$ cat config.mk
export PLATFORM = ihp-sg13g2
export DESIGN_NAME = div_mult_seq
export DESIGN_NICKNAME = d
export VERILOG_FILES = /design/src/rtl/cpu_pkg.sv /design/src/rtl/div_restore_step.sv /design/src/rtl/div_mult_seq.sv
export SDC_FILE = /design/constraint.sdc
export NUM_CORES = 1
export LEC_CHECK = 0
export BUFFER_PORTS_ARGS = -buffer_cell sg13g2_buf_4
export CAP_MARGIN = 20
export CORE_ASPECT_RATIO = 0.7
export CORE_UTILIZATION = 38
export CTS_CLUSTER_DIAMETER = 40
export DETAILED_ROUTE_END_ITERATION = 6
export PLACE_DENSITY = 0.53
export SLEW_MARGIN = 10
export SYNTH_ARGS = -nofsm -noshare
export SYNTH_HDL_FRONTEND = slang
export SYNTH_SLANG_ARGS = --single-unit
$ cat constraint.sdc
create_clock -name clk -period 4.37 [get_ports clk]
set_input_delay 0.437 -clock clk [delete_from_list [all_inputs] [get_ports clk]]
set_output_delay 0.437 -clock clk [all_outputs]
set_load 0.02 [all_outputs]
$ cat src/rtl/cpu_pkg.sv
// Shared definitions for the MULT/DIV sequencer feeding HI/LO.
//   state_t : sequencer states
//   OP_MULT / OP_DIV : encoding of the op input from control_unit
package cpu_pkg;

  // state   | meaning
  // IDLE    | waiting for start
  // MUL_RUN | one Booth radix-2 step per clock
  // DIV_RUN | one restoring-divide step per clock on magnitudes
  // DIV_FIX | apply result signs (truncation toward zero)
  // FINISH  | done pulse; HI/LO valid
  typedef enum logic [2:0] {
    IDLE    = 3'd0,
    MUL_RUN = 3'd1,
    DIV_RUN = 3'd2,
    DIV_FIX = 3'd3,
    FINISH  = 3'd4
  } state_t;

  localparam logic OP_MULT = 1'b0;
  localparam logic OP_DIV  = 1'b1;

endpackage

$ cat src/rtl/div_restore_step.sv
// One restoring-divide iteration, purely combinational.
//   rem, quo      : current partial remainder and dividend/quotient shift register
//   divisor       : divisor magnitude
//   rem_next, quo_next : values after shifting in one dividend bit and
//                        producing one quotient bit
module div_restore_step #(
  parameter int WIDTH = 32
) (
  input  logic [WIDTH-1:0] rem,
  input  logic [WIDTH-1:0] quo,
  input  logic [WIDTH-1:0] divisor,
  output logic [WIDTH-1:0] rem_next,
  output logic [WIDTH-1:0] quo_next
);

  logic [WIDTH:0] shifted;
  logic [WIDTH:0] trial;

  // The extra top bit of trial carries the sign of the trial subtraction.
  // A restored remainder never needs bit WIDTH: if shifted reached 2^WIDTH
  // it would already exceed the divisor and not be restored.
  always_comb begin
    shifted = {rem, quo[WIDTH-1]};
    trial   = shifted - {1'b0, divisor};
    if (!trial[WIDTH]) begin
      rem_next = trial[WIDTH-1:0];
      quo_next = {quo[WIDTH-2:0], 1'b1};
    end else begin
      rem_next = shifted[WIDTH-1:0];
      quo_next = {quo[WIDTH-2:0], 1'b0};
    end
  end

endmodule

$ cat src/rtl/div_mult_seq.sv
// Multicycle MULT/DIV sequencer for the HI/LO registers.
//   clk, reset (async, active low)
//   start, op, a_in, b_in : request from control_unit, sampled only in IDLE
//   busy          : operation in progress
//   done          : one-cycle pulse, hi_out/lo_out valid
//   div_zero_exc  : one-cycle pulse with done for DIV by zero
//   hi_out/lo_out : MULT product high/low, or DIV remainder/quotient
module div_mult_seq
  import cpu_pkg::*;
#(
  parameter int WIDTH = 32
) (
  input  logic             clk,
  input  logic             reset,
  input  logic             start,
  input  logic             op,
  input  logic [WIDTH-1:0] a_in,
  input  logic [WIDTH-1:0] b_in,
  output logic             busy,
  output logic             done,
  output logic             div_zero_exc,
  output logic [WIDTH-1:0] hi_out,
  output logic [WIDTH-1:0] lo_out
);

  localparam int CW = $clog2(WIDTH + 1);

  state_t             state;
  logic [CW-1:0]      cnt;
  logic [WIDTH-1:0]   mcand;
  // Booth register carries one guard bit above the accumulator so that a
  // multiplicand of -2^(WIDTH-1) cannot overflow the add/subtract.
  logic [2*WIDTH+1:0] prod;
  logic [WIDTH-1:0]   rem;
  logic [WIDTH-1:0]   quo;
  logic [WIDTH-1:0]   dvs;
  logic               neg_q;
  logic               neg_r;

  logic [WIDTH:0]     acc;
  logic [WIDTH:0]     acc_next;
  logic [WIDTH:0]     a_ext;
  logic [2*WIDTH+1:0] prod_next;
  logic [WIDTH-1:0]   rem_next;
  logic [WIDTH-1:0]   quo_next;
  logic               cnt_last;

  function automatic logic [WIDTH-1:0] mag(input logic [WIDTH-1:0] x);
    return x[WIDTH-1] ? -x : x;
  endfunction

  always_comb begin
    a_ext = {mcand[WIDTH-1], mcand};
    acc   = prod[2*WIDTH+1:WIDTH+1];
    case (prod[1:0])
      2'b01:   acc_next = acc + a_ext;
      2'b10:   acc_next = acc - a_ext;
      default: acc_next = acc;
    endcase
    prod_next = $signed({acc_next, prod[WIDTH:0]}) >>> 1;
  end

  div_restore_step #(.WIDTH(WIDTH)) u_step (
    .rem      (rem),
    .quo      (quo),
    .divisor  (dvs),
    .rem_next (rem_next),
    .quo_next (quo_next)
  );

  assign cnt_last = (cnt == CW'(1));

  always_ff @(posedge clk or negedge reset) begin
    if (!reset) begin
      state        <= IDLE;
      cnt          <= '0;
      mcand        <= '0;
      prod         <= '0;
      rem          <= '0;
      quo          <= '0;
      dvs          <= '0;
      neg_q        <= 1'b0;
      neg_r        <= 1'b0;
      busy         <= 1'b0;
      done         <= 1'b0;
      div_zero_exc <= 1'b0;
      hi_out       <= '0;
      lo_out       <= '0;
    end else begin
      done         <= 1'b0;
      div_zero_exc <= 1'b0;
      case (state)
        IDLE: begin
          if (start) begin
            cnt <= CW'(WIDTH);
            if (op == OP_DIV) begin
              rem   <= '0;
              quo   <= mag(a_in);
              dvs   <= mag(b_in);
              neg_q <= a_in[WIDTH-1] ^ b_in[WIDTH-1];
              neg_r <= a_in[WIDTH-1];
              if (b_in == '0) begin
                state        <= FINISH;
                done         <= 1'b1;
                div_zero_exc <= 1'b1;
              end else begin
                state <= DIV_RUN;
                busy  <= 1'b1;
              end
            end else begin
              mcand <= a_in;
              prod  <= {{(WIDTH+1){1'b0}}, b_in, 1'b0};
              state <= MUL_RUN;
              busy  <= 1'b1;
            end
          end
        end
        MUL_RUN: begin
          prod <= prod_next;
          cnt  <= cnt - CW'(1);
          if (cnt_last) begin
            hi_out <= prod_next[2*WIDTH:WIDTH+1];
            lo_out <= prod_next[WIDTH:1];
            state  <= FINISH;
            busy   <= 1'b0;
            done   <= 1'b1;
          end
        end
        DIV_RUN: begin
          rem <= rem_next;
          quo <= quo_next;
          cnt <= cnt - CW'(1);
          if (cnt_last) state <= DIV_FIX;
        end
        DIV_FIX: begin
          lo_out <= neg_q ? -quo : quo;
          hi_out <= neg_r ? -rem : rem;
          state  <= FINISH;
          busy   <= 1'b0;
          done   <= 1'b1;
        end
        FINISH:  state <= IDLE;
        default: state <= IDLE;
      endcase
    end
  end

endmodule

# --- Word level (Yosys, flattened, before mapping) ---
# Cells that the tools add are included.
totals:
  regBits: 272
  output_inout_bits: 67
op_classes:
  addsub: 8
  n_eq_ne: 12
  mux: 39
  n_bitwise: 2
  reduce_logical: 16
op_table:
  columns: ["operator", "count"]
  rows:
  - ["$mux W32", 11]
  - ["$pmux W32 S2", 4]
  - ["$mux W66", 2]
  - ["$pmux W66 S2", 1]
  - ["$neg A32 Y32", 4]
  - ["$pmux W33 S2", 1]
  - ["$add A33 B33 Y33", 1]
  - ["$sub A33 B32 Y33", 1]
  - ["$sub A33 B33 Y33", 1]
  - ["$logic_not A32 Y1", 1]
  - ["$mux W3", 5]
  - ["$reduce_and A3 Y1", 5]
  - ["$pmux W3 S4", 1]
  - ["$pmux W6 S2", 1]
  - ["$mux W1", 10]
  - ["$ne A2 B2 Y1 const B", 5]
  - ["$reduce_bool A2 Y1", 4]
  - ["$eq A3 B2 Y1 const B", 2]
  - ["$eq A6 B1 Y1 const B", 1]
  - ["$mux W6", 1]
  - ["$pmux W1 S3", 2]
  - ["$sub A6 B1 Y6 const B", 1]
  - ["$reduce_and A2 Y1", 2]
  - ["$reduce_and A4 Y1", 1]
  - ["other kinds (9)", 9]

# --- Depth between registers and ports, before layout ---
logic_depth:
  ltp_word: 5
  depth_mapped: 29

# --- Modules after synthesis ---
# A second synthesis with hierarchy kept.
unflattened:
  cells_unflattened: 2707
  hier_area_um2: 36972.4
modules_own_cells:
  columns: ["mod", "instances", "cells_each", "area_each_um2", "seq_area_each_um2"]
  rows:
  - ["div_mult_seq", 1, 2265, 32592.8, 13276.0]
  - ["div_restore_step", 1, 442, 4379.6, 0.0]

# --- Worst setup path after synthesis ---
# No wires, ideal clock.
synth_timing:
  kind: "reg2reg"
  startpoint: "register mcand[1]"
  endpoint: "register hi_out[30]"
  arrival_ns: 2.921
  t_required_ns: 4.246
  path_slack_ns: 1.325
  stages_incl_launch_ff: 29
  path_buffers: 7
  synth_period_minus_slack_ns: 3.045
  cell_sequence: "dfrbpq_1 buf_16 nor4_2 buf_8 and3_1 buf_2 nand4_1 buf_2 o21ai_1 xor2_1 buf_4 a21o_1 a21oi_1 o21ai_1 nor2_1 a221oi_1 o21ai_1 buf_2 a21oi_1 nor3_2 o21ai_1 o21ai_1 a21o_1 buf_4 xnor2_1 xor2_1 a22oi_1 xor2_1 o21ai_1"
synth_via:
  elab_chain_cells: 4
synth_rtl:
  columns: ["item", "line_no", "text"]
  rows:
  - ["start, declared", "div_mult_seq.sv:30", "logic [WIDTH-1:0] mcand;"]
  - ["start signal, assigned", "div_mult_seq.sv:111", "mcand <= a_in;"]
  - ["$sub A33 B33 Y33 or $add A33 B33 Y33 (tied branches)", "div_mult_seq.sv:57, div_mult_seq.sv:56", null]
  - ["$pmux W33 S2 *", "div_mult_seq.sv:55", "case (prod[1:0])"]
  - ["$mux W32 *", "div_mult_seq.sv:121", "if (cnt_last) begin"]
  - ["$pmux W32 S2 *", "div_mult_seq.sv:92", "case (state)"]
  - ["end signal, assigned", "div_mult_seq.sv:122", "hi_out <= prod_next[2*WIDTH:WIDTH+1];"]
  - ["end signal, assigned", "div_mult_seq.sv:137", "hi_out <= neg_r ? -rem : rem;"]
  - ["end, declared", "div_mult_seq.sv:22", "output logic [WIDTH-1:0] hi_out,"]
# Mark *: on every way between the ends. The rest lies on a longest branch, timed or not. The select of a mux whose other input is x is not followed.
# A chain may end at the register's enable or synchronous reset.

# --- Final worst setup path ---
layout_timing:
  startpoint: "register mcand[1]"
  endpoint: "register hi_out[23]"
# The elaborated chain is that of the path after synthesis.

==> results.md <==
* Grt ovf at 0
* Synth Warn # at 1
* Failing checks: fanout limit
* Die Span Y at 291 um
* Peak supply drop at 0.00921 V
* RSZ-0062 raised after global routing: false
* Reg2reg path depth at 23
* Post-DP HPWL at 72.2 mm
* Die footprint at 117,000 um2
* Post-synthesis sequential area ratio at 37.3%
* Area Growth Syn to Fin at 14.1%
* Nets@finish at 2,803
* Final worst path period share at 90.8%
* TritonRoute pass-1 iters at 5
* TritonCTS clock tree: built
* Seq cells post-synth at 271
* Initial Util at 38.5%
* Total Wirelength at 88.3 mm
* Post-place setup slack at 0.464 ns
* Origin of the critical flop-to-flop path: mcand[1]
* Final worst setup slack at 0.403 ns
* List of most frequent post-synthesis cells: o21ai_1 (393), nand2_1 (289), dfrbpq_1 (271)
* Post-DRT Antenna Nets at 0
* DP Cell Count at 2,655
* Largest net degree at the start of global routing at 17
* Worst flop-to-flop path endpoint: hi_out[23]
* Setup crit end kind: register
* Pwr Density at 420 nW/um2
* FP Rows at 67
* H-tree depth at 4
* # IOs at 135
* Synthesized area per cell at 13.6 um2
* Pleak at 3500 nW
* Number of well taps at 0
* Area contributors post-synth: dfrbpq_1 (37%), o21ai_1 (10%), xnor2_1 (6.6%), nand2_1 (5.9%), nor2_1 (5.2%)
* Worst hold path type: register to register
* CTS Buf Count at 77
* Worst setup SP type: register
* GP Congestion at 0.515
* Core Area at 92,600 um2
* Root Buffer: buf_16
* Top_reg_cell synth: dfrbpq_1
* Clk Latency, worst-skew pair at 0.32 ns
* Synth cell types at 38
* Max-fanout violation count at 1
* Cell area after synthesis at 35,600 um2
* Drt wl/cell at 31.8 um
* Critical path destination: hi_out[23]
* Post-CTS Resized at 0
* Max transition margin at 77.9%
* Worst EP arrival at 4.17 ns
* First-pass GRT wire length at 131 mm
* Setup CP Type: register to register
* Antenna fix cells at 0
* 1st-iter DRT viols at 1,153
* TNS Setup at 0 ns
* Initial antenna violation count at 0
* Crit Path Max Fanout at 7
* Syn Nets at 2,693
* Vias in the first global route at 17,949
* CTS Hold Bufs at 0
* Non-Filler Instances at 2,776
* Routed vias at 17,883
* Total global-route track usage at 9.66%
* Cells after synthesis at 2,625
* Max Fclk at 252 MHz
* Max-cap violation count at 0
* Final Critical Period at 3.97 ns
* Setup violators final at 0
* Die Width at 401 um
* TritonCTS Sinks at 271
* Via-per-instance ratio at 6.44
* Critical Path RT at 4.57 ns
* Max-slew violation count at 0
* Hold Violations, Final at 0
* Clock slew at the register clock pins of the worst setup and hold paths at 0.02 ns
* DRC Markers at 0
* Worst slew pin tran at 0.554 ns
* Critical Path Start: mcand[1]
* Status: complete, but fails checks
* Hold Slack at 0.284 ns
* Port buffer count at 134
* Most common cell in the netlist: o21ai_1
* Total power at 0.0171 W
* Worst Skew at 0.0137 ns
* Max Root-Sink Buffers at 3
* Ratio of cells with drive above 1 in the final layout at 10.4%
* Area leader, netlist: dfrbpq_1
* Reg2reg setup slack at 0.40 ns
* Top cell type's share of synthesized area at 37.3%
area by class of cell:
| type | instances | area [um2] |
|---|---|---|
| Clock inverter | 31 | 216 |
| Sequential cell | 271 | 13300 |
| Fill cell | 5691 | 52000 |
| Timing Repair Buffer | 358 | 3570 |
| Multi-Input combinational cell | 1909 | 19000 |
| Clock buffer | 89 | 3970 |
| Inverter | 118 | 648 |
power by group:
part | switching [W] | internal [W]
logic | 0.00435 | 0.00290
registers | 0.000872 | 0.00490
clock network | 0.00112 | 0.00293
total | 0.00635 | 0.0107
through the flow:
step                util, %  cell area [um2]
finish                 43.9            40700
global route           43.9            40700
CTS                    43.9            40700
detailed placement     39.4            36500
global placement       39.4            36500
floorplan                 -            35600
worst max-delay path: stages, from the launching register on:
cell and delay, ns:
dfrbpq_1 0.22, nor4_2 0.26, buf_1 0.19, nand3_1 0.33, nor2_1 0.33, nor3_1 0.10, nor3_1 0.11, o21ai_1 0.10
o21ai_1 0.11, a21oi_1 0.14, o21ai_1 0.28, a21oi_2 0.13, o21ai_1 0.16, a221oi_1 0.15, nor4_2 0.21, nand2b_1 0.12
a22oi_1 0.06, a221oi_1 0.14, o21ai_1 0.12, a21o_1 0.14, a21oi_2 0.07, xnor2_1 0.16, a21oi_2 0.09, a21o_1 0.11
routing by layer:
layer   vias to the layer above  routed length [um]  GRT usage [%]
Metal5                        -                  59              0
Metal4                        7                2060         0.0969
Metal3                      398               44000           17.7
Metal2                     8332               42300           21.0
Metal1                     9146                   -              -
placed cells by master (no fill, tap or decap), types with 90 or more instances in the layout:
master and instances:
o21ai_1 393, nand2_1 289, dfrbpq_1 271, nor2_1 257, buf_1 222, xnor2_1 163, buf_4 134, inv_1 128
xor2_1 112, a21oi_1 90
worst min-delay path by stage:
stage	from	depth (start not counted)	endpoint
floorplan	dvs[0]	2	dvs[0]
global placement	hi_out[13]	2	hi_out[13]
detailed placement	busy	2	busy
CTS	a_in[1]	3	mcand[1]
global route	a_in[24]	3	mcand[24]
finish	hi_out[18]	2	hi_out[18]
cell families (layout without fill, tap and decap cells):
| logic type | Yosys count | in the layout | synth area share, % |
|---|---|---|---|
| simple gates | 973 | 973 | 23.4 |
| xor+xnor | 275 | 275 | 11.2 |
| mux | 20 | 20 | 1.02 |
| buf+inv | 445 | 596 | 9.50 |
| compound gates | 641 | 641 | 17.6 |
| flops | 271 | 271 | 37.3 |
repair_timing:
item | in CTS | in global routing
endpoints found under the setup margin | 0 | 1
setup buffers | 0 | 1
hold endpoints to repair | 0 | 0
state kept, by name, summed over array words and instances (netlist names):
| register | count |
|---|---|
| div_zero_exc | 1 |
| prod | 65 |
| mcand | 32 |
| hi_out | 32 |
| done | 1 |
| state | 3 |
| neg_r | 1 |
| lo_out | 32 |
| cnt | 6 |
| quo | 32 |
| dvs | 32 |
| rem | 32 |
| busy | 1 |
| neg_q | 1 |
(Power assumes the default switching activity.)
